This design was run with modified .lib files in place of the original ASAP7 PDK's. Gate delays, capacitances and power were changed (see the excerpt below), so these are not the results of the original ASAP7. The PDK's .lef, .gds and wire RC files are unchanged.

File: src/rtl/agc_gain_ctrl.sv
// agc_gain_ctrl: automatic gain control loop for a programmable gain amplifier.
// Compares incoming RMS measurements against a dead band around TARGET and
// steps a gain code down (attack) or up (decay), handing each new code to the
// PGA through a valid/ready transfer, then ignoring HOLDOFF samples while the
// analog path settles.
//
// Ports:
//   clk          rising-edge clock
//   reset_n      asynchronous active-low reset
//   enable       run control
//   rms_TDATA    RMS measurement (unsigned, WIDTH bits)
//   rms_TVALID   RMS sample strobe (no back-pressure)
//   gain_TDATA   gain code to the PGA (0 = min gain)
//   gain_TVALID  gain code valid
//   gain_TREADY  PGA accepts the gain code
//   locked       level stayed in the dead band for LOCK_COUNT samples
module agc_gain_ctrl #(
    parameter int unsigned WIDTH       = 8,
    parameter int unsigned GAIN_WIDTH  = 6,
    parameter int unsigned TARGET      = 64,
    parameter int unsigned HYST        = 8,
    parameter int unsigned ATTACK_STEP = 2,
    parameter int unsigned DECAY_STEP  = 1,
    parameter int unsigned HOLDOFF     = 16,
    parameter int unsigned LOCK_COUNT  = 4,
    parameter int unsigned GAIN_INIT   = 32
) (
    input  logic                  clk,
    input  logic                  reset_n,
    input  logic                  enable,
    input  logic [WIDTH-1:0]      rms_TDATA,
    input  logic                  rms_TVALID,
    output logic [GAIN_WIDTH-1:0] gain_TDATA,
    output logic                  gain_TVALID,
    input  logic                  gain_TREADY,
    output logic                  locked
);

    // Dead band limits, clamped to the representable measurement range.
    localparam int unsigned WMAX = (1 << WIDTH) - 1;
    localparam int unsigned HI_I =
        (TARGET + HYST > WMAX) ? WMAX : TARGET + HYST;
    localparam int unsigned LO_I =
        (TARGET > HYST) ? TARGET - HYST : 0;
    localparam logic [WIDTH-1:0] HI = WIDTH'(HI_I);
    localparam logic [WIDTH-1:0] LO = WIDTH'(LO_I);

    localparam int GW1 = GAIN_WIDTH + 1;
    localparam logic [GAIN_WIDTH:0]   ATK   = GW1'(ATTACK_STEP);
    localparam logic [GAIN_WIDTH:0]   DEC   = GW1'(DECAY_STEP);
    localparam logic [GAIN_WIDTH-1:0] GINIT = GAIN_WIDTH'(GAIN_INIT);

    localparam int HC_W = $clog2(HOLDOFF + 1);
    localparam int LC_W = $clog2(LOCK_COUNT + 1);
    localparam logic [HC_W-1:0] HOLD_LAST = HC_W'(HOLDOFF - 1);
    localparam logic [LC_W-1:0] LOCK_MAX  = LC_W'(LOCK_COUNT);

    typedef enum logic [1:0] {
        S_IDLE,
        S_UPDATE,
        S_HOLD,
        S_TRACK
    } state_t;

    state_t                state_q, state_d;
    logic [GAIN_WIDTH-1:0] gain_q, gain_d;
    logic                  vld_q, vld_d;
    logic [HC_W-1:0]       hold_q, hold_d;
    logic [LC_W-1:0]       lock_q, lock_d;
    logic                  locked_q;

    logic                  over;
    logic                  under;
    logic [GAIN_WIDTH:0]   dn_ext;
    logic [GAIN_WIDTH:0]   up_ext;
    logic [GAIN_WIDTH-1:0] gain_dn;
    logic [GAIN_WIDTH-1:0] gain_up;
    logic [GAIN_WIDTH-1:0] gain_new;

    assign over  = rms_TDATA > HI;
    assign under = rms_TDATA < LO;

    // The guard bit flags a borrow (below zero) or carry (past full scale),
    // and the result is clamped instead of wrapping.
    assign dn_ext  = {1'b0, gain_q} - ATK;
    assign up_ext  = {1'b0, gain_q} + DEC;
    assign gain_dn = dn_ext[GAIN_WIDTH] ? '0 : dn_ext[GAIN_WIDTH-1:0];
    assign gain_up = up_ext[GAIN_WIDTH] ? '1 : up_ext[GAIN_WIDTH-1:0];
    assign gain_new = over ? gain_dn : gain_up;

    always_comb begin
        state_d = state_q;
        gain_d  = gain_q;
        vld_d   = vld_q;
        hold_d  = hold_q;
        lock_d  = lock_q;
        unique case (state_q)
            S_IDLE: begin
                hold_d = '0;
                lock_d = '0;
                if (enable) begin
                    gain_d  = GINIT;
                    vld_d   = 1'b1;
                    state_d = S_UPDATE;
                end
            end
            S_UPDATE: begin
                // Code is frozen until accepted; enable and rms are ignored.
                lock_d = '0;
                if (gain_TREADY) begin
                    vld_d   = 1'b0;
                    hold_d  = '0;
                    state_d = S_HOLD;
                end
            end
            S_HOLD: begin
                lock_d = '0;
                if (rms_TVALID) begin
                    if (hold_q == HOLD_LAST) begin
                        hold_d  = '0;
                        state_d = enable ? S_TRACK : S_IDLE;
                    end else begin
                        hold_d = hold_q + HC_W'(1);
                    end
                end
            end
            S_TRACK: begin
                if (!enable) begin
                    state_d = S_IDLE;
                    lock_d  = '0;
                end else if (rms_TVALID) begin
                    if (over || under) begin
                        lock_d = '0;
                        // A saturated gain produces no transfer.
                        if (gain_new != gain_q) begin
                            gain_d  = gain_new;
                            vld_d   = 1'b1;
                            state_d = S_UPDATE;
                        end
                    end else if (lock_q != LOCK_MAX) begin
                        lock_d = lock_q + LC_W'(1);
                    end
                end
            end
        endcase
    end

    always_ff @(posedge clk or negedge reset_n) begin
        if (!reset_n) begin
            state_q  <= S_IDLE;
            gain_q   <= GINIT;
            vld_q    <= 1'b0;
            hold_q   <= '0;
            lock_q   <= '0;
            locked_q <= 1'b0;
        end else begin
            state_q  <= state_d;
            gain_q   <= gain_d;
            vld_q    <= vld_d;
            hold_q   <= hold_d;
            lock_q   <= lock_d;
            locked_q <= (lock_d == LOCK_MAX);
        end
    end

    assign gain_TDATA  = gain_q;
    assign gain_TVALID = vld_q;
    assign locked      = locked_q;

endmodule
File: config.mk
export PLATFORM = asap7
export DESIGN_NAME = agc_gain_ctrl
export DESIGN_NICKNAME = d
export VERILOG_FILES = /design/src/rtl/agc_gain_ctrl.sv
export SDC_FILE = /design/constraint.sdc
export NUM_CORES = 1
export LEC_CHECK = 0
export ABC_CLOCK_PERIOD_IN_PS = 210
export BUFFER_PORTS_ARGS = -buffer_cell BUFx2_ASAP7_75t_R
export CORE_MARGIN = 1
export CORE_UTILIZATION = 54
export CORNER = TC
export CTS_BUF_LIST = BUFx8_ASAP7_75t_R
export DETAILED_ROUTE_END_ITERATION = 8
export PLACE_DENSITY = 0.8
export SYNTH_ARGS = -nofsm -noshare
export SYNTH_HDL_FRONTEND = slang
export SYNTH_SLANG_ARGS = --single-unit
export TC_NLDM_LIB_FILES = /design/modified/asap7sc7p5t_AO_RVT_TT_nldm_211120.lib /design/modified/asap7sc7p5t_INVBUF_RVT_TT_nldm_220122.lib /design/modified/asap7sc7p5t_OA_RVT_TT_nldm_211120.lib /design/modified/asap7sc7p5t_SIMPLE_RVT_TT_nldm_211120.lib /design/modified/asap7sc7p5t_SEQ_RVT_TT_nldm_220123.lib
File: constraint.sdc
# times in ps, capacitances in fF
create_clock -name clk -period 210 [get_ports clk]
set_clock_uncertainty 15 [all_clocks]
set_input_delay 31.5 -clock clk [delete_from_list [all_inputs] [get_ports clk]]
set_output_delay 31.5 -clock clk [all_outputs]
set_load 5 [all_outputs]
File: asap7_excerpts/config.mk
# From asap7/config.mk (excerpt)
# A value set with ?= is a default, which the design's own settings replace.
export DONT_USE_CELLS          = *x1p*_ASAP7* *xp*_ASAP7*
export DONT_USE_CELLS          += SDF* ICG*
export IO_PLACER_H             ?= M4
export IO_PLACER_V             ?= M5
export MIN_ROUTING_LAYER       ?= M2
export MIN_CLK_ROUTING_LAYER   ?= M4
export MAX_ROUTING_LAYER       ?= M7
File: asap7_excerpts/tech.lef
# From asap7/lef/asap7_tech_1x_201209.lef (excerpt)
LAYER M1
  TYPE ROUTING ;
  DIRECTION VERTICAL ;
  PITCH 0.036 ;
  WIDTH 0.018 ;
END M1
LAYER M2
  TYPE ROUTING ;
  DIRECTION HORIZONTAL ;
  WIDTH 0.018 ;
  PITCH 0.045 0.036 ;
END M2
LAYER M3
  TYPE ROUTING ;
  DIRECTION VERTICAL ;
  PITCH 0.036 ;
  WIDTH 0.018 ;
END M3
LAYER M4
  TYPE ROUTING ;
  DIRECTION HORIZONTAL ;
  PITCH 0.048 ;
  WIDTH 0.024 ;
END M4
LAYER M5
  TYPE ROUTING ;
  DIRECTION VERTICAL ;
  PITCH 0.048 ;
  WIDTH 0.024 ;
END M5
LAYER M6
  TYPE ROUTING ;
  DIRECTION HORIZONTAL ;
  PITCH 0.064 ;
  WIDTH 0.032 ;
END M6
LAYER M7
  TYPE ROUTING ;
  DIRECTION VERTICAL ;
  PITCH 0.064 ;
  WIDTH 0.032 ;
  TYPE ROUTING ;
  DIRECTION VERTICAL ;
END M7
# From asap7/lef/asap7sc7p5t_28_R_1x_220121a.lef (excerpt)
SITE asap7sc7p5t
  CLASS CORE ;
  SIZE 0.054 BY 0.270 ;
END asap7sc7p5t
File: asap7_excerpts/setRC.tcl
# From asap7/setRC.tcl (excerpt)
# kohm/um and fF/um, for estimates until the routed wires are extracted.
set_layer_rc -layer M2 -resistance 4.62311E-02 -capacitance 1.84542E-01
set_layer_rc -layer M3 -resistance 3.63251E-02 -capacitance 1.53955E-01
set_layer_rc -layer M4 -resistance 2.03083E-02 -capacitance 1.89434E-01
set_layer_rc -layer M5 -resistance 1.93005E-02 -capacitance 1.71593E-01
set_layer_rc -layer M6 -resistance 1.18619E-02 -capacitance 1.76146E-01
set_layer_rc -layer M7 -resistance 1.25311E-02 -capacitance 1.47030E-01
set_wire_rc -signal -resistance 3.23151E-02 -capacitance 1.73323E-01
set_wire_rc -clock -resistance 5.13971E-02 -capacitance 1.44549E-01
File: asap7_excerpts/modified/cells.lib
/* modified .lib: these are not the original PDK's values */
/* An excerpt, not the whole library; the values are the modified ones that the flow read. It holds,
   for a selection of cell families, the type with the most instances after synthesis of the first
   run. It also covers part of the worst setup path after synthesis of the first run. Delay tables
   are given for some arcs of that path, cut to the rows and columns near its slews and loads. Of an
   arc's conditions, only those that set its delay on the path are kept. The other tables are
   samples, cut to their first index points. Units and nominal conditions, the same in each file,
   are given once. Everything else is left out. */
/* /design/modified/asap7sc7p5t_AO_RVT_TT_nldm_211120.lib (modified) */
library (asap7sc7p5t_AO_RVT_TT_nldm_211120) {
  delay_model : table_lookup;
  capacitive_load_unit (1,ff);
  leakage_power_unit : "1pW";
  time_unit : "1ps";
  voltage_unit : "1V";
  nom_voltage : 0.7;
  lu_table_template (delay_template_7x7_x1) {
    variable_1 : input_net_transition;
    variable_2 : total_output_net_capacitance;
  }
  cell (AO21x1_ASAP7_75t_R) {
    area : 0.08748;
    leakage_power () {
      value : 83.7198;
    }
    pin (Y) {
      direction : output;
      function : "(A1 * A2) + (B)";
      max_capacitance : 46.08;
    }
    pin (A1) {
      direction : input;
      capacitance : 0.583826;
    }
    pin (A2) {
      direction : input;
      capacitance : 0.598521;
    }
    pin (B) {
      direction : input;
      capacitance : 0.599274;
    }
  }
  cell (AO21x2_ASAP7_75t_R) {
    area : 0.10206;
    pin (Y) {
      direction : output;
      function : "(A1 * A2) + (B)";
      max_capacitance : 92.16;
      timing () {
        related_pin : "A2";
        timing_sense : positive_unate;
        timing_type : combinational;
        cell_fall (delay_template_7x7_x1) {
          index_1 ("10, 20");
          index_2 ("1.44, 2.88");
          values ( \
            "22.7102, 25.8693", \
            "25.4824, 28.6301" \
          );
        }
      }
    }
    pin (A1) {
      direction : input;
      capacitance : 0.584156;
    }
    pin (A2) {
      direction : input;
      capacitance : 0.60039;
    }
    pin (B) {
      direction : input;
      capacitance : 0.601068;
    }
  }
  cell (AO32x1_ASAP7_75t_R) {
    area : 0.11664;
    pin (Y) {
      direction : output;
      function : "(A1 * A2 * A3) + (B1 * B2)";
      max_capacitance : 46.08;
      timing () {
        related_pin : "B1";
        timing_sense : positive_unate;
        timing_type : combinational;
        when : "(A1 * A2 * !A3 * B2)";
        cell_fall (delay_template_7x7_x1) {
          index_1 ("5, 10, 20");
          index_2 ("0.72, 1.44");
          values ( \
            "25.602, 28.7116", \
            "26.8873, 30.0981", \
            "29.5413, 32.6695" \
          );
        }
      }
    }
    pin (A1) {
      direction : input;
      capacitance : 0.527519;
    }
    pin (A2) {
      direction : input;
      capacitance : 0.437716;
    }
    pin (A3) {
      direction : input;
      capacitance : 0.488593;
    }
    pin (B1) {
      direction : input;
      capacitance : 0.465204;
    }
    pin (B2) {
      direction : input;
      capacitance : 0.42119;
    }
  }
}
/* /design/modified/asap7sc7p5t_INVBUF_RVT_TT_nldm_220122.lib (modified) */
library (asap7sc7p5t_INVBUF_RVT_TT_nldm_211120) {
  lu_table_template (delay_template_7x7_x1) {
    variable_1 : input_net_transition;
    variable_2 : total_output_net_capacitance;
  }
  cell (BUFx2_ASAP7_75t_R) {
    area : 0.0729;
    leakage_power () {
      value : 81.8556;
    }
    pin (Y) {
      direction : output;
      function : "A";
      max_capacitance : 92.16;
      timing () {
        related_pin : "A";
        timing_sense : positive_unate;
        timing_type : combinational;
        cell_rise (delay_template_7x7_x1) {
          index_1 ("5, 10");
          index_2 ("1.44, 2.88");
          values ( \
            "10.6262, 12.7067", \
            "11.7417, 13.7784" \
          );
        }
      }
    }
    pin (A) {
      direction : input;
      capacitance : 0.550307;
    }
  }
  cell (INVx1_ASAP7_75t_R) {
    area : 0.04374;
    leakage_power () {
      value : 23.533;
    }
    pin (Y) {
      direction : output;
      function : "!A";
      max_capacitance : 46.08;
      timing () {
        related_pin : "A";
        timing_sense : negative_unate;
        timing_type : combinational;
        cell_rise (delay_template_7x7_x1) {
          index_1 ("5, 10, 20");
          index_2 ("0.72, 1.44, 2.88");
          values ( \
            "5.66386, 8.06982, 12.7719", \
            "7.13348, 9.52504, 14.1966", \
            "9.50642, 12.5203, 17.355" \
          );
        }
      }
    }
    pin (A) {
      direction : input;
      capacitance : 0.644725;
    }
  }
}
/* /design/modified/asap7sc7p5t_OA_RVT_TT_nldm_211120.lib (modified) */
library (asap7sc7p5t_OA_RVT_TT_nldm_211120) {
  lu_table_template (delay_template_7x7_x1) {
    variable_1 : input_net_transition;
    variable_2 : total_output_net_capacitance;
  }
  power_lut_template (power_template_7x7_x1) {
    variable_1 : input_transition_time;
    variable_2 : total_output_net_capacitance;
  }
  cell (OA21x2_ASAP7_75t_R) {
    area : 0.10206;
    leakage_power () {
      value : 117.363;
    }
    pin (Y) {
      direction : output;
      function : "(A1 * B) + (A2 * B)";
      max_capacitance : 92.16;
      timing () {
        related_pin : "A1";
        timing_sense : positive_unate;
        timing_type : combinational;
        cell_fall (delay_template_7x7_x1) {
          index_1 ("5, 10, 20, 40");
          index_2 ("1.44, 2.88, 5.76");
          values ( \
            "21.2346, 24.3376, 29.4425", \
            "22.354, 25.4483, 30.5609", \
            "24.6, 27.6907, 32.8064", \
            "28.6925, 31.8047, 36.9569" \
          );
        }
      }
      internal_power () {
        related_pin : "B";
        when : "(!A1 * A2)";
        rise_power (power_template_7x7_x1) {
          index_1 ("5, 10, 20");
          index_2 ("1.44, 2.88, 5.76");
          values ( \
            "0.118426, 0.124149, 0.129955", \
            "0.115901, 0.121452, 0.127406", \
            "0.113048, 0.115618, 0.122085" \
          );
        }
      }
    }
    pin (A1) {
      direction : input;
      capacitance : 0.571325;
    }
    pin (A2) {
      direction : input;
      capacitance : 0.602438;
    }
    pin (B) {
      direction : input;
      capacitance : 0.589834;
    }
  }
  cell (OA221x2_ASAP7_75t_R) {
    area : 0.23328;
    pin (Y) {
      direction : output;
      function : "(A1 * B1 * C) + (A1 * B2 * C) + (A2 * B1 * C) + (A2 * B2 * C)";
      max_capacitance : 92.16;
      timing () {
        related_pin : "A2";
        timing_sense : positive_unate;
        timing_type : combinational;
        when : "(!A1 * B1 * B2 * C)";
        cell_fall (delay_template_7x7_x1) {
          index_1 ("5, 10");
          index_2 ("2.88, 5.76, 11.52");
          values ( \
            "35.9336, 41.492, 50.9269", \
            "37.0721, 42.6243, 52.0246" \
          );
        }
      }
    }
    pin (A1) {
      direction : input;
      capacitance : 0.892036;
    }
    pin (A2) {
      direction : input;
      capacitance : 0.95595;
    }
    pin (B1) {
      direction : input;
      capacitance : 0.873022;
    }
    pin (B2) {
      direction : input;
      capacitance : 0.939932;
    }
    pin (C) {
      direction : input;
      capacitance : 0.925068;
    }
  }
  cell (OA31x2_ASAP7_75t_R) {
    area : 0.2187;
    pin (Y) {
      direction : output;
      function : "(A1 * B1) + (A2 * B1) + (A3 * B1)";
      max_capacitance : 92.16;
      timing () {
        related_pin : "B1";
        timing_sense : positive_unate;
        timing_type : combinational;
        when : "(A1 * !A2 * !A3)";
        cell_fall (delay_template_7x7_x1) {
          index_1 ("5, 10, 20");
          index_2 ("2.88, 5.76, 11.52");
          values ( \
            "27.288, 33.0095, 42.5396", \
            "28.7361, 34.4579, 43.9799", \
            "32.093, 37.8185, 47.3472" \
          );
        }
      }
    }
    pin (A1) {
      direction : input;
      capacitance : 0.908209;
    }
    pin (A2) {
      direction : input;
      capacitance : 0.912907;
    }
    pin (A3) {
      direction : input;
      capacitance : 1.09555;
    }
    pin (B1) {
      direction : input;
      capacitance : 0.516854;
    }
  }
}
/* /design/modified/asap7sc7p5t_SIMPLE_RVT_TT_nldm_211120.lib (modified) */
library (asap7sc7p5t_SIMPLE_RVT_TT_nldm_211120) {
  lu_table_template (delay_template_7x7_x1) {
    variable_1 : input_net_transition;
    variable_2 : total_output_net_capacitance;
  }
  power_lut_template (power_template_7x7_x1) {
    variable_1 : input_transition_time;
    variable_2 : total_output_net_capacitance;
  }
  cell (AND3x1_ASAP7_75t_R) {
    area : 0.08748;
    leakage_power () {
      value : 40.304;
    }
    pin (Y) {
      direction : output;
      function : "(A * B * C)";
      max_capacitance : 46.08;
      timing () {
        related_pin : "A";
        timing_sense : positive_unate;
        timing_type : combinational;
        cell_rise (delay_template_7x7_x1) {
          index_1 ("5, 10");
          index_2 ("0.72, 1.44");
          values ( \
            "15.9893, 18.7505", \
            "16.9353, 19.731" \
          );
        }
      }
      internal_power () {
        related_pin : "C";
        rise_power (power_template_7x7_x1) {
          index_1 ("5, 10");
          index_2 ("0.72, 1.44");
          values ( \
            "0.0692279, 0.0722477", \
            "0.0669514, 0.0698328" \
          );
        }
      }
    }
    pin (A) {
      direction : input;
      capacitance : 0.648731;
    }
    pin (B) {
      direction : input;
      capacitance : 0.608317;
    }
    pin (C) {
      direction : input;
      capacitance : 0.607519;
    }
  }
  cell (NAND2x1_ASAP7_75t_R) {
    area : 0.08748;
    leakage_power () {
      value : 31.9324;
    }
    pin (Y) {
      direction : output;
      function : "(!A) + (!B)";
      max_capacitance : 46.08;
      timing () {
        related_pin : "A";
        timing_sense : negative_unate;
        timing_type : combinational;
        cell_rise (delay_template_7x7_x1) {
          index_1 ("5, 10");
          index_2 ("0.72, 1.44");
          values ( \
            "10.2733, 13.2079", \
            "11.9716, 15.0025" \
          );
        }
      }
    }
    pin (A) {
      direction : input;
      capacitance : 0.960478;
    }
    pin (B) {
      direction : input;
      capacitance : 0.960621;
    }
  }
  cell (NOR2x1_ASAP7_75t_R) {
    area : 0.08748;
    leakage_power () {
      value : 32.0045;
    }
    pin (Y) {
      direction : output;
      function : "(!A * !B)";
      max_capacitance : 46.08;
      timing () {
        related_pin : "A";
        timing_sense : negative_unate;
        timing_type : combinational;
        cell_rise (delay_template_7x7_x1) {
          index_1 ("5, 10");
          index_2 ("0.72, 1.44");
          values ( \
            "5.69764, 7.42002", \
            "6.6207, 8.35668" \
          );
        }
      }
    }
    pin (A) {
      direction : input;
      capacitance : 1.28174;
    }
    pin (B) {
      direction : input;
      capacitance : 1.30199;
    }
  }
  cell (OR3x1_ASAP7_75t_R) {
    area : 0.08748;
    leakage_power () {
      value : 37.5389;
    }
    pin (Y) {
      direction : output;
      function : "(A) + (B) + (C)";
      max_capacitance : 46.08;
      timing () {
        related_pin : "A";
        timing_sense : positive_unate;
        timing_type : combinational;
        cell_rise (delay_template_7x7_x1) {
          index_1 ("5, 10, 20");
          index_2 ("0.72, 1.44");
          values ( \
            "7.98282, 9.819", \
            "8.98824, 10.8209", \
            "10.7132, 12.5504" \
          );
        }
      }
    }
    pin (A) {
      direction : input;
      capacitance : 0.644745;
    }
    pin (B) {
      direction : input;
      capacitance : 0.602838;
    }
    pin (C) {
      direction : input;
      capacitance : 0.603149;
    }
  }
  cell (TIEHIx1_ASAP7_75t_R) {
    area : 0.04374;
    leakage_power () {
      value : 0.42088;
    }
    pin (H) {
      direction : output;
      function : "1";
    }
  }
  cell (XNOR2x2_ASAP7_75t_R) {
    area : 0.16038;
    leakage_power () {
      value : 85.1533;
    }
    pin (Y) {
      direction : output;
      function : "(A * B) + (!A * !B)";
      max_capacitance : 92.16;
      timing () {
        related_pin : "A";
        timing_sense : positive_unate;
        timing_type : combinational;
        when : "B";
        cell_rise (delay_template_7x7_x1) {
          index_1 ("5, 10, 20");
          index_2 ("1.44, 2.88, 5.76");
          values ( \
            "13.8533, 16.1913, 20.2063", \
            "14.5838, 16.9214, 20.9372", \
            "16.006, 18.3359, 22.3367" \
          );
        }
      }
    }
    pin (A) {
      direction : input;
      capacitance : 1.35199;
    }
    pin (B) {
      direction : input;
      capacitance : 1.30708;
    }
  }
}
/* /design/modified/asap7sc7p5t_SEQ_RVT_TT_nldm_220123.lib (modified) */
library (asap7sc7p5t_SEQ_RVT_TT_nldm_220123) {
  lu_table_template (delay_template_7x7) {
    variable_1 : input_net_transition;
    variable_2 : total_output_net_capacitance;
  }
  power_lut_template (passive_power_template_7x1) {
    variable_1 : input_transition_time;
  }
  cell (DFFASRHQNx1_ASAP7_75t_R) {
    area : 0.37908;
    leakage_power () {
      value : 173.133;
    }
    pin (QN) {
      direction : output;
      function : "IQN";
      max_capacitance : 46.08;
      timing () {
        related_pin : "CLK";
        timing_sense : non_unate;
        timing_type : rising_edge;
        cell_rise (delay_template_7x7) {
          index_1 ("5, 10, 20");
          index_2 ("0.72, 1.44");
          values ( \
            "30.7716, 33.8836", \
            "31.8064, 34.9174", \
            "33.8197, 36.941" \
          );
        }
      }
    }
    pin (CLK) {
      direction : input;
      capacitance : 0.499931;
      internal_power () {
        when : "(!D * !RESETN * !SETN * !QN)";
        rise_power (passive_power_template_7x1) {
          index_1 ("5, 10");
          values ( \
            "0.299056, 0.295801" \
          );
        }
      }
    }
    pin (D) {
      direction : input;
      capacitance : 0.606613;
    }
    pin (RESETN) {
      direction : input;
      capacitance : 0.798973;
    }
    pin (SETN) {
      direction : input;
      capacitance : 1.16581;
    }
    ff (IQN,IQNN) {
      clear : "!SETN";
      clocked_on : "CLK";
      next_state : "!D";
      preset : "!RESETN";
    }
  }
}
(results with the modified .lib)
# ---- Yosys cells after proc, flatten, opt, wreduce, memory -nomap -nowiden
# Cells that the tools add are included.
dict set report totals {
  register_bits 18
}
dict set report op_classes {
  n_eq_ne 18
  add_sub_neg 4
  n_reduce_logical 10
  order_cmp 2
  mux 35
}
# cell n
set ops {}
lappend ops {{$mux 6} 8}
lappend ops {{$mux 2} 9}
lappend ops {{$ne 2x2->1 const B} 8}
lappend ops {{$mux 5} 3}
lappend ops {{$pmux 5 s3} 1}
lappend ops {{$reduce_and 7->1} 2}
lappend ops {{$mux 3} 4}
lappend ops {{$ne 3x3->1 const B} 4}
lappend ops {{$pmux 6 s2} 1}
lappend ops {{$gt 8x7->1 const B} 1}
lappend ops {{$lt 8x6->1 const B} 1}
lappend ops {{$pmux 2 s4} 1}
lappend ops {{$add 6x1->7 const B} 1}
lappend ops {{$sub 6x2->7 const B} 1}
lappend ops {{$mux 1} 6}
lappend ops {{$ne 6x6->1} 1}
lappend ops {{$pmux 3 s2} 1}
lappend ops {{$reduce_and 6->1} 1}
lappend ops {{$reduce_bool 3->1} 2}
lappend ops {{$add 5x1->5 const B} 1}
lappend ops {{$eq 5x4->1 const B} 1}
lappend ops {{$eq 2x2->1 const B} 2}
lappend ops {{$add 3x1->3 const B} 1}
lappend ops {{$eq 3x3->1 const B} 1}
lappend ops {{7 further kinds} 7}

# ---- Depth between registers and ports, before layout
# Gate-level depths: netlist of the first run.
dict set report depth {
  word_depth 9
  depth_mapped 8
  ltp_nobuf 6
}

# ---- Worst setup path after synthesis of the first run
# No wires, ideal clock.
dict set report synth_path {
  path_kind {input to register}
  from {input rms_TDATA[6]}
  to {register gain_q[4], in the netlist gain_TDATA[4]}
  path_slack_ps -16.3
  setup_time_ps 5.3
  arrival_time_ps 206.0
  required_time_ps 189.7
  stages 6
  cell_sequence {OA21x2 OA31x2 OA21x2 OA221x2 AO21x2 AO32x1}
}
dict set report synth_between {
  elab_chain_len 7
  word_cells_on_any_way 13
}
# element line
set synth_lines {}
lappend synth_lines {{start: declaration} 31} ;# input logic [WIDTH-1:0] rms_TDATA,
lappend synth_lines {{$gt 8x7->1} 80} ;# assign over = rms_TDATA > HI;
lappend synth_lines {{$mux 6} 89} ;# assign gain_new = over ? gain_dn : gain_up;
lappend synth_lines {{$mux 6} 135} ;# if (gain_new != gain_q) begin
lappend synth_lines {{$mux 6} 132} ;# if (over || under) begin
lappend synth_lines {{$mux 6} 131} ;# end else if (rms_TVALID) begin
lappend synth_lines {{$mux 6} 128} ;# if (!enable) begin
lappend synth_lines {{$pmux 6 s2} 97} ;# unique case (state_q)
lappend synth_lines {{end signal: assignment} 158} ;# gain_q <= gain_d;
lappend synth_lines {{end: declaration} 66} ;# logic [GAIN_WIDTH-1:0] gain_q, gain_d;
# Several ways; a longest one is shown, not always the timed one. The select of a mux whose other input is x is not followed.
# A chain may end at the register's enable or synchronous reset.

# ---- Worst setup path after layout of the first run
dict set report layout_path {
  from {register gain_q[2], in the netlist gain_TDATA[2]}
  to {register gain_q[4], in the netlist gain_TDATA[4]}
}
dict set report layout_between {
  elab_chain_len 8
  word_cells_on_any_way 13
}
# element line
set layout_lines {}
lappend layout_lines {{$add 6x1->7 / $sub 6x2->7 (equally long branches)} {86, 85}}
lappend layout_lines {{$mux 6 (on tied branches)} {88, 87}}
lappend layout_lines {{$mux 6} 89}
lappend layout_lines {{$mux 6} 135}
lappend layout_lines {{$mux 6} 132}
lappend layout_lines {{$mux 6} 131}
lappend layout_lines {{$mux 6} 128}
lappend layout_lines {{$pmux 6 s2} 97}
# Several ways; a longest one is shown, not always the timed one. The select of a mux whose other input is x is not followed.

# ---- Cells and area after synthesis of the first run, for the excerpt's cell types
# cell_type n area_um2
set synth_cell_usage {}
lappend synth_cell_usage {INVx1 20 0.875}
lappend synth_cell_usage {DFFASRHQNx1 18 6.823}
lappend synth_cell_usage {AND3x1 13 1.137}
lappend synth_cell_usage {OA21x2 10 1.021}
lappend synth_cell_usage {NAND2x1 10 0.875}
lappend synth_cell_usage {NOR2x1 9 0.787}
lappend synth_cell_usage {AO21x1 8 0.700}
lappend synth_cell_usage {OR3x1 8 0.700}
lappend synth_cell_usage {BUFx2 6 0.437}
lappend synth_cell_usage {XNOR2x2 3 0.481}
lappend synth_cell_usage {OA31x2 2 0.437}
lappend synth_cell_usage {OA221x2 1 0.233}
lappend synth_cell_usage {AO32x1 1 0.117}
lappend synth_cell_usage {AO21x2 1 0.102}
lappend synth_cell_usage {TIEHIx1 1 0.044}
lappend synth_cell_usage {{other types (17)} 48 5.409}
lappend synth_cell_usage {{all cells} 159 20.179}

# ---- Cell delays on the worst setup path before layout of the first run
# No wires, ideal clock.
dict set report synth_launch {
  path_kind {input to register}
  input_arrival_ps 31.5
}
# cell_type pins edges input_slew_ps load_fF arc_delay_ps
set synth_arcs {}
lappend synth_arcs {OA21x2 {A1 to Y} {fall to fall} 0.0 0.51 18.1}
lappend synth_arcs {OA31x2 {B1 to Y} {fall to fall} 7.3 7.42 36.4}
lappend synth_arcs {OA21x2 {A1 to Y} {fall to fall} 29.1 0.94 25.4}
lappend synth_arcs {OA221x2 {A2 to Y} {fall to fall} 8.9 4.02 39.0}
lappend synth_arcs {AO21x2 {A2 to Y} {fall to fall} 19.9 2.65 28.1}
lappend synth_arcs {AO32x1 {B1 to Y} {fall to fall} 14.2 0.60 27.5}
dict set report synth_path_end {
  arrival_time_ps 206.0
  required_time_ps 189.7
  path_slack_ps -16.3
}

(results with the modified .lib)
==> results of run 1 <==
## repair_timing
item                                    4_1_cts  5_1_grt
pin swaps                                     1       15
resized for setup                             0        3
setup buffers                                 1        5
cloned                                        0        0
endpoints found under the setup margin        4        5
hold buffers                                  0        0
## flip-flops by register name (all words and copies together), names as in the netlist
register     flops
lock_q           3
gain_TVALID      1
state_q          2
hold_q           5
locked           1
gain_TDATA       6
## power by group through the flow
stage / Combinational (uW) / Clock, uW / Sequential [uW]
final: 376 / 95.0 / 148
after global routing: 390 / 98.0 / 150
after CTS: 351 / 95.3 / 148
after detailed placement: 345 / 0 / 150
after global placement: 339 / 0 / 149
after floorplan: 250 / 0 / 140
## placed cells by master (no fill, tap or decap), types with 4 or more instances in the layout
cell type,count
BUFx3,33
INVx1,20
BUFx2,20
DFFASRHQNx1,18
TIEHIx1,18
AND3x1,11
OA21x2,10
NAND2x1,10
NOR2x1,9
OR3x1,8
AO21x1,8
OA211x2,8
OR2x2,6
AOI21x1,6
OAI21x1,5
OR4x1,5
BUFx8,4
## critical path: stages, from the launching register on
cell and delay (ps):
DFFASRHQNx1 38, BUFx3 15, OR3x1 20, OR2x2 15
OR3x1 17, OA211x2 30, AO221x1 29, AO32x1 27
## layout make-up
type / count / area [um^2] / share of cell area (%)
repair buffers: 56 / 4.782 / 17.42
tie cells: 18 / 0.7873 / 2.868
multi-input cells: 113 / 12.20 / 44.45
flip-flops and latches: 18 / 6.823 / 24.85
well taps: 44 / 1.283 / 4.673
clock buffers: 4 / 0.6998 / 2.549
inverters: 20 / 0.8748 / 3.186
## worst min path at each step
stage | slack (ps) | startpoint | to | cells after the start
6_report | -0.4 | reset_n | gain_TVALID | 1
5_1_grt | 1 | reset_n | gain_TDATA[2] | 1
4_1_cts | 0.4 | reset_n | gain_TVALID | 1
3_5_place_dp | 20 | hold_q[4] | hold_q[4] | 1
3_3_place_gp | 20 | hold_q[4] | hold_q[4] | 1
2_1_floorplan | 0.5 | reset_n | gain_TDATA[5] | 0
## cells by family after synthesis
group | count (synthesis) | share of synthesized area (%)
compound gates | 47 | 27.53
flops | 18 | 33.82
simple gates | 62 | 28.32
xor+xnor | 4 | 3.179
other cells | 1 | 0.2168
buf+inv | 27 | 6.936
## metal layers
metal | share of wire, % | vias up | global-route usage, %
M2 | 35 | 966 | 19.14
M7 | 0 | - | 0
M1 | - | 681 | -
M5 | 2.3 | 0 | 1.900
M6 | 0 | 0 | 0
M4 | 13 | 9 | 2.934
M3 | 50 | 131 | 17.08
## per-stage QoR
| step | power, uW | setup TNS (ps) | cell area (um^2) |
|---|---|---|---|
| floorplan | 390.4 | -54.24 | 20.94 |
| global placement | 487.9 | -89.63 | 25.98 |
| detailed placement | 494.5 | -120.8 | 25.98 |
| CTS | 593.6 | 0 | 26.77 |
| global route | 637.9 | -7.761 | 27.45 |
| finish | 619.2 | -1.032 | 27.45 |
==> results.md, run 1 <==
* Ys Warns at 1
* Crit path time final at 211.0 ps
* WL M2 at 150 um
* Antenna cells at 0
* Endpoints failing setup at 1
* Tcrit/Tclk final at 100.5%
* Clock share of power at 15.3%
* Ys async rst share at 100.0%
* FMAX at 4.739 GHz
* Die ar. at 65.80 um^2
* Layout Utilization at 76.42%
* Non-filler cells, final at 273
* Setup CP Type: reg -> reg
* Largest cells by area after synthesis: DFFASRHQNx1, AND3x1, OA21x2, OA211x2, INVx1
* Syn Inst Count at 159
* Sw Ratio at 43.31%
* Core area at 35.93 um^2
* DR iter-0 viols at 60
* Peak VDD IR at 7.525 mV
* Clock Latency Late Sink at 27 ps
* Worst slew pin tran at 54.98 ps
* Hold Vio Cnt, Final at 4
* Distinct cell type count after synthesis at 32
* Pwr dens at 22550 nW/um^2
* CTS tree: done
* Worst r2r path cells at 7
* Post-synth top area cell: DFFASRHQNx1
* Failing checks: hold timing, setup timing
* Row count at 22
* Drt via density at 6.546
* Max-slew headroom at 82.82%
* First-pass GRT wire length at 731 um
* Top-count cell post-synth: INVx1
* Clock Tree Root: BUFx8
* Max-slew violation count at 0
* Sequential-to-total area share from yosys stat at 33.82%
* M4 WL at 56 um
* Post-synthesis register bit count at 18
* I/O pins at 21
* Post-synth top area share at 33.82%
* Crit path launch type: flop
* Grt ovf at 0
* Crit end category: flop
* R2R setup slack at -1 ps
* Placed Cells at 264
* Drt pass-1 iters at 4
* Post-Syn Area at 20.18 um^2
* Number of global-route vias before repair at 1672
* RSZ-0062 raised after global routing: yes
* Place WS at -17.84 ps
* Htree depth at 1
* DR DRC count at 0
* Cts bufs inserted at 3
* GPL Wtd Cong at 0.5216
* Filler instances at 153
* Area Overhead vs Synth at 36.05%
* Drt wl/cell at 1.586 um
* Worst-path fanout max at 4
* Leak Pwr at 0.01313 uW
* Pin count of the biggest net entering global routing at 19
* Max_cap viols at 0
* Routed Antenna Nets at 0
* Port Buf Inserts at 20
* Fraction of layout cells with a size suffix above 1 at 44.54%
* Required @ worst endpoint at 218 ps
* Avg Cell Area, Syn at 0.1269 um^2
* Setup WS post-layout at -1.032 ps
* CTS max path bufs at 2
* Vias post-DR at 1787
* Status: complete, but fails checks
* Routed wl M3 at 216 um
* Die Span X at 8.112 um
* Most used DFF post-synth: DFFASRHQNx1
* Drt total wl at 433 um
* P_sw at 268.2 uW
* Worst-path clk slew at 10 ps
* Worst reg2reg startpoint: gain_TDATA[2]
* Int Pwr at 351.0 uW
* GRT Overall Usage at 8.421%
* Nets at 243
* Worst hold path type: in -> async
* CP Data Arrival Time at 219 ps
* Worst Setup SP: gain_TDATA[2]
* Combinational Power Share at 60.7%
* Power share of the sequential group at 24.0%
* Clock sink count at 18
* Synth top cells by count: INVx1, DFFASRHQNx1, AND3x1, NAND2x1, OA21x2
* Worst hold margin at -0.4116 ps
* Worst R2R End: gain_TDATA[4]
* Critical Path End: gain_TDATA[4]
* Die height at 8.112 um
* Starting Density at 56.17%
* Post-DP HPWL at 340.9 um
Power figures use the tool's default switching activity.
==> run 2, diff against run 1 <==
Settings changed: CORE_ASPECT_RATIO from default to 1.4.
(results with the modified .lib)
==> run 2 against run 1 <==
The run now ends clean. Total power decreased by 2.1%. Clock-buffer cell count unchanged. Fmax increased by 0.82%. Non-clock buffer count increased by 1. Core utilization increased by 0.34 points. Largest cell class unchanged. Sequential share of layout area decreased by 0.17 points. Combinational power decreased by 3%. Routed wire length increased by 0.92%. Clock power decreased by 0.5%. Cell count increased by 3.3%. Critical path type unchanged. Die area increased by 0.53%. Critical endpoint unchanged. Setup slack improved by 1.7 ps.
==> results.md, run 2 (synthesis gave the netlist of run 1 again) <==
* Status: finished clean (was complete, but fails checks)
* Row count at 26 (was 22)
* Global routing M2 resource utilization at 15.95% (was 19.14%)
* Fraction of layout cells with a size suffix above 1 at 44.35% (was 44.54%)
* Final Cell Area at 27.64 um^2 (was 27.45 um^2)
* Worst R2R End: gain_TDATA[4] (unchanged)
* Drt via density at 6.195 (was 6.546)
* First-pass GRT wire length at 712 um (was 731 um)
* Max-slew violation count at 0 (unchanged)
* Critical Path End: gain_TDATA[4] (unchanged)
* Setup CP Type: reg -> reg (unchanged)
* Drt total wl at 437 um (was 433 um)
* CTS max path bufs at 2 (unchanged)
* Antenna cells at 0 (unchanged)
* Endpoints failing setup at 0 (was 1)
* Max_cap viols at 0 (unchanged)
* GRT Overall Usage at 8.218% (was 8.421%)
* M4 Use GR at 1.541% (was 2.934%)
* Die ar. at 66.16 um^2 (was 65.80 um^2)
* I/O pins at 21 (unchanged)
* Grt peak-use layer: M3 (was M2)
* Crit path launch type: flop (unchanged)
* Most common cell after layout, fill and taps aside: BUFx3 (unchanged)
* DP Area at 26.24 um^2 (was 25.98 um^2)
* Number of global-route vias before repair at 1657 (was 1672)
* Pwr dens at 21930 nW/um^2 (was 22550 nW/um^2)
* M4 WL at 41 um (was 56 um)
* DR iter-0 viols at 47 (was 60)
* Max FFs per register at 6 (unchanged)
* Post-DP HPWL at 355 um (was 340.9 um)
* Worst hold path type: in -> async (unchanged)
* Placed Cells at 271 (was 264)
* Core area at 36.01 um^2 (was 35.93 um^2)
* Clock Tree Root: BUFx8 (unchanged)
* GPL Wtd Cong at 0.5171 (was 0.5216)
* Hold Vio Cnt, Final at 0 (was 4)
* Non-filler cells, final at 282 (was 273)
* Port Buf Inserts at 20 (unchanged)
* Setup TNS at 0 ps (was -1.032 ps)
* Peak VDD IR at 11.49 mV (was 7.525 mV)
* Vias post-DR at 1747 (was 1787)
* Worst Setup SP: gain_TDATA[3] (was gain_TDATA[2])
* Worst-path clk slew at 9 ps (was 10 ps)
* DR DRC count at 0 (unchanged)
* Die height at 9.232 um (was 8.112 um)
* Tcrit/Tclk final at 99.68% (was 100.5%)
* Worst-path fanout max at 4 (unchanged)
* Leak Pwr at 0.01309 uW (was 0.01313 uW)
* Crit end category: flop (unchanged)
* CTS tree: done (unchanged)
* Worst r2r path cells at 6 (was 7)
* Clock sink count at 18 (unchanged)
* Nets at 244 (was 243)
* FMAX at 4.777 GHz (was 4.739 GHz)
* Worst slew pin tran at 52.07 ps (was 54.98 ps)
* Die Span X at 7.166 um (was 8.112 um)
* Worst reg2reg startpoint: gain_TDATA[3] (was gain_TDATA[2])
* RSZ-0062 raised after global routing: yes (unchanged)
* Pin count of the biggest net entering global routing at 19 (unchanged)
* Drt wl/cell at 1.550 um (was 1.586 um)
* Most frequent cells in the layout: BUFx3, BUFx2, INVx1, DFFASRHQNx1, TIEHIx1 (was BUFx3, INVx1, BUFx2, DFFASRHQNx1, TIEHIx1)
* Routed wl M3 at 251 um (was 216 um)
* Starting Density at 56.03% (was 56.17%)
* Area of the multi-input gates at 12.03 um^2 (was 12.20 um^2)
* Reg area at 6.823 um^2 (unchanged)
* Clock Latency Late Sink at 27 ps (about the same)
* Layout Utilization at 76.76% (was 76.42%)
* Required @ worst endpoint at 218 ps (about the same)
* Area Overhead vs Synth at 36.99% (was 36.05%)
* Htree depth at 1 (unchanged)
* Routed Antenna Nets at 0 (unchanged)
* Place WS at -21.10 ps (was -17.84 ps)
* Filler instances at 186 (was 153)
* Grt ovf at 0 (unchanged)
* Setup WS post-layout at 0.6773 ps (was -1.032 ps)
* Drt pass-1 iters at 2 (was 4)
* WL M2 at 136 um (was 150 um)
* Cts bufs inserted at 3 (unchanged)
* R2R setup slack at 0.7 ps (was -1 ps)
* CP Data Arrival Time at 218 ps (was 219 ps)
* Crit path time final at 209.3 ps (was 211.0 ps)
* GR Util M3 at 19.39% (was 17.08%)
* Max-slew headroom at 83.73% (was 82.82%)
[run 2: final cells by class]
type | count | share of cell area [%]
repair buffers | 57 | 17.77
multi-input cells | 113 | 43.51
clock buffers | 4 | 2.532
flip-flops and latches | 18 | 24.68
tie cells | 18 | 2.848
well taps | 52 | 5.485
inverters | 20 | 3.165
[run 2: worst min-delay path by stage]
stage               cells after the start  slack (ps)             to  startpoint
detailed placement                      1          21      hold_q[4]   hold_q[4]
CTS                                     2           8      hold_q[1]     reset_n
global route                            2           8      hold_q[3]     reset_n
floorplan                               0         0.5  gain_TDATA[5]     reset_n
global placement                        1          20      hold_q[4]   hold_q[4]
finish                                  2           8      hold_q[1]     reset_n
[run 2: worst max-delay path: stages, from the launching register on]
cell,delay (ps)
DFFASRHQNx1,40
AND3x1,18
AND3x4,20
OA21x2,16
OA221x2,36
AO21x2,30
AO32x1,29
[run 2: stage by stage]
stage          hold WS (ps)  power [uW]
5_1_grt               8.223       624.4
3_5_place_dp          20.84       489.1
2_1_floorplan        0.4997       390.4
3_3_place_gp          19.59       481.8
6_report              7.871       606.2
4_1_cts               8.457       592.0
[run 2: power breakdown]
part | switching [uW] | total (uW) | leakage [uW] | internal, uW
clock network | 34.2 | 94.5 | 0.000573 | 60.2
registers | 27.5 | 149 | 0.00164 | 121
logic | 204 | 363 | 0.0109 | 159
[run 2: what timing repair did]
action	in CTS	in global routing
pin swaps	0	12
gates resized for setup	0	1
hold endpoints to repair	6	0
hold buffers	1	0
endpoints found under the setup margin	4	5
setup buffers	2	4
[run 2: per-layer routing]
layer  up-vias  share of wire, %
M7           -                 0
M6           0                 0
M5           0               1.8
M4           9               9.4
M3         123                57
M2         932                31
M1         683                 -
==> run 3, diff against run 2 <==
Settings changed: SETUP_SLACK_MARGIN from default to 30.0.
(results with the modified .lib)
==> run 3 against run 2 <==
The flow now finishes with violations (setup timing). Setup slack got worse by 3.6 ps. Fmax decreased by 1.7%. Sequential share of layout area is 0.84 points lower. Clock-buffer cell count unchanged. Largest power group unchanged. Die area is the same. Flip-flop and latch count did not move. Clock power is 1% higher. Non-clock buffer count rose by 6. Register-to-register slack worse by 4 ps. Critical path depth is 1 higher. Total power is 5.9% higher.
==> results.md, run 3 (synthesis gave the netlist of run 1 again) <==
* Max-slew headroom at 83.07% (was 83.73%)
* Vias post-DR at 1802 (was 1747)
* Setup CP Type: reg -> reg (unchanged)
* Die Span X at 7.166 um (unchanged)
* DP Area at 26.39 um^2 (was 26.24 um^2)
* Routed Antenna Nets at 0 (unchanged)
* Port Buf Inserts at 20 (unchanged)
* Max FFs per register at 6 (unchanged)
* Drt wl/cell at 1.688 um (was 1.550 um)
* CTS max path bufs at 2 (unchanged)
* Clock Latency Late Sink at 27 ps (about the same)
* Final Cell Area at 28.62 um^2 (was 27.64 um^2)
* WL M2 at 141 um (was 136 um)
* Setup WS post-layout at -2.968 ps (was 0.6773 ps)
* Row count at 26 (unchanged)
* Worst-path fanout max at 4 (unchanged)
* Status: complete, but fails checks (was finished clean)
* DR DRC count at 0 (unchanged)
* Hold Vio Cnt, Final at 0 (unchanged)
* Number of global-route vias before repair at 1682 (was 1657)
* Clock sink count at 18 (unchanged)
* Critical Path Max Stage Delay at 43 ps (was 40 ps)
* CP cell instances: BUFx3 -> OR3x1 -> OR2x2 -> OR3x1 -> OA211x2 -> AO221x1 -> AO32x1 (was AND3x1 -> AND3x4 -> OA21x2 -> OA221x2 -> AO21x2 -> AO32x1)
* Drt via density at 6.257 (was 6.195)
* CP max stage cell: DFFASRHQNx1 (unchanged)
* Worst slew pin tran at 54.18 ps (was 52.07 ps)
* Worst Setup SP: gain_TDATA[2] (was gain_TDATA[3])
* Reg area at 6.823 um^2 (unchanged)
* Fraction of layout cells with a size suffix above 1 at 47.03% (was 44.35%)
* Crit path time final at 213.0 ps (was 209.3 ps)
* RSZ-0062 raised after global routing: yes (unchanged)
* Pwr dens at 22420 nW/um^2 (was 21930 nW/um^2)
* Drt pass-1 iters at 4 (was 2)
* Clock Tree Root: BUFx8 (unchanged)
* I/O pins at 21 (unchanged)
* Worst-path clk slew at 9 ps (about the same)
* Filler instances at 175 (was 186)
* Peak VDD IR at 10.74 mV (was 11.49 mV)
* CTS tree: done (unchanged)
* Failing checks: setup timing
* Max-slew violation count at 0 (unchanged)
* Crit path launch type: flop (unchanged)
* Post-DP HPWL at 366.2 um (was 355 um)
* Routed wl M3 at 290 um (was 251 um)
* GRT Overall Usage at 8.630% (was 8.218%)
* CP Data Arrival Time at 221 ps (was 218 ps)
* Endpoints failing setup at 3 (was 0)
* Drt total wl at 486 um (was 437 um)
* Most frequent cells in the layout: BUFx3, INVx1, BUFx2, DFFASRHQNx1, TIEHIx1 (was BUFx3, BUFx2, INVx1, DFFASRHQNx1, TIEHIx1)
* Area of the multi-input gates at 12.16 um^2 (was 12.03 um^2)
* FMAX at 4.696 GHz (was 4.777 GHz)
* Grt ovf at 0 (unchanged)
* Nets at 250 (was 244)
* Tcrit/Tclk final at 101.4% (was 99.68%)
* Crit end category: flop (unchanged)
* Antenna cells at 0 (unchanged)
* Leak Pwr at 0.01394 uW (was 0.01309 uW)
* Core area at 36.01 um^2 (unchanged)
* Worst hold path type: in -> async (unchanged)
* DR iter-0 viols at 33 (was 47)
* Placed Cells at 272 (was 271)
* GPL Wtd Cong at 0.5438 (was 0.5171)
* Cts bufs inserted at 3 (unchanged)
* Area Overhead vs Synth at 41.83% (was 36.99%)
* Worst reg2reg startpoint: gain_TDATA[2] (was gain_TDATA[3])
* Pin count of the biggest net entering global routing at 19 (unchanged)
* Starting Density at 56.03% (unchanged)
* Required @ worst endpoint at 218 ps (about the same)
* Die height at 9.232 um (unchanged)
* Non-filler cells, final at 288 (was 282)
* Most used cell, CP: OR3x1
* Die ar. at 66.16 um^2 (unchanged)
* Most common cell after layout, fill and taps aside: BUFx3 (unchanged)
* First-pass GRT wire length at 737 um (was 712 um)
* Worst hold margin at 8.051 ps (was 7.871 ps)
* Htree depth at 1 (unchanged)
* M4 WL at 37 um (was 41 um)
* Max_cap viols at 0 (unchanged)
run 3: cell count changes in the layout (fill, tap and decap cells not counted), sizes merged:
cell,delta
BUF,+6
run 3: final timing paths:
| kind | slack, ps | cells past startpoint | end |
|---|---|---|---|
| max in group asynchronous | 149 | 2 | gain_TDATA[5] |
| setup reg to reg | -3 | 7 | gain_TDATA[4] |
| hold / removal | 8 | 2 | lock_q[1] |
| min in group clk | 21 | 3 | state_q[0] |
| setup / recovery | -3 | 7 | gain_TDATA[4] |
| hold reg to reg | 21 | 1 | hold_q[4] |
run 3: stage by stage:
| step | total power, uW | TNS (ps) | util [%] | worst slack [ps] |
|---|---|---|---|---|
| 2_1_floorplan | 401.7 | -54.21 | - | -15.60 |
| 3_5_place_dp | 492.5 | -123.8 | 73.28 | -17.84 |
| 5_1_grt | 656.6 | -16.17 | 79.47 | -6.290 |
| 4_1_cts | 601.1 | -5.233 | 76.36 | -2.960 |
| 6_report | 641.8 | -4.752 | 79.47 | -2.968 |
| 3_3_place_gp | 486.9 | -89.64 | 73.28 | -15.02 |
run 3: power breakdown:
| part | internal (uW) | switching [uW] | total (uW) |
|---|---|---|---|
| combinational | 180 | 216 | 396 |
| sequential | 121 | 28.8 | 150 |
| clock | 60.3 | 35.4 | 95.6 |
| total | 362 | 280 | 642 |
run 3: per-layer routing:
layer / GRT usage [%] / part of all wire (%) / up-vias
M1: - / - / 695
M2: 15.49 / 29 / 961
M3: 20.68 / 60 / 125
M4: 1.477 / 7.6 / 21
M5: 3.352 / 3.5 / 0
M6: 0 / 0 / 0
M7: 0 / 0 / -
run 3: area by class of cell:
class,count,share of cell area [%]
multi-input cells,113,42.49
flip-flops and latches,18,23.84
repair buffers,63,20.12
well taps,52,5.298
inverters,20,3.057
tie cells,18,2.751
clock buffers,4,2.445
run 3: timing repair:
action                     in CTS  in global routing
hold endpoints to repair        5                  0
setup endpoints to repair      14                 14
resized for setup               2                  9
hold buffers                    1                  0
setup buffers                   3                  8
pin swaps                       3                 18
run 3: worst max-delay path, delay by kind of cell (launching register included):
kind	cells	cell delay [ps]
flops	1	43
buf+inv	1	15
compound gates	3	84
simple gates	3	51
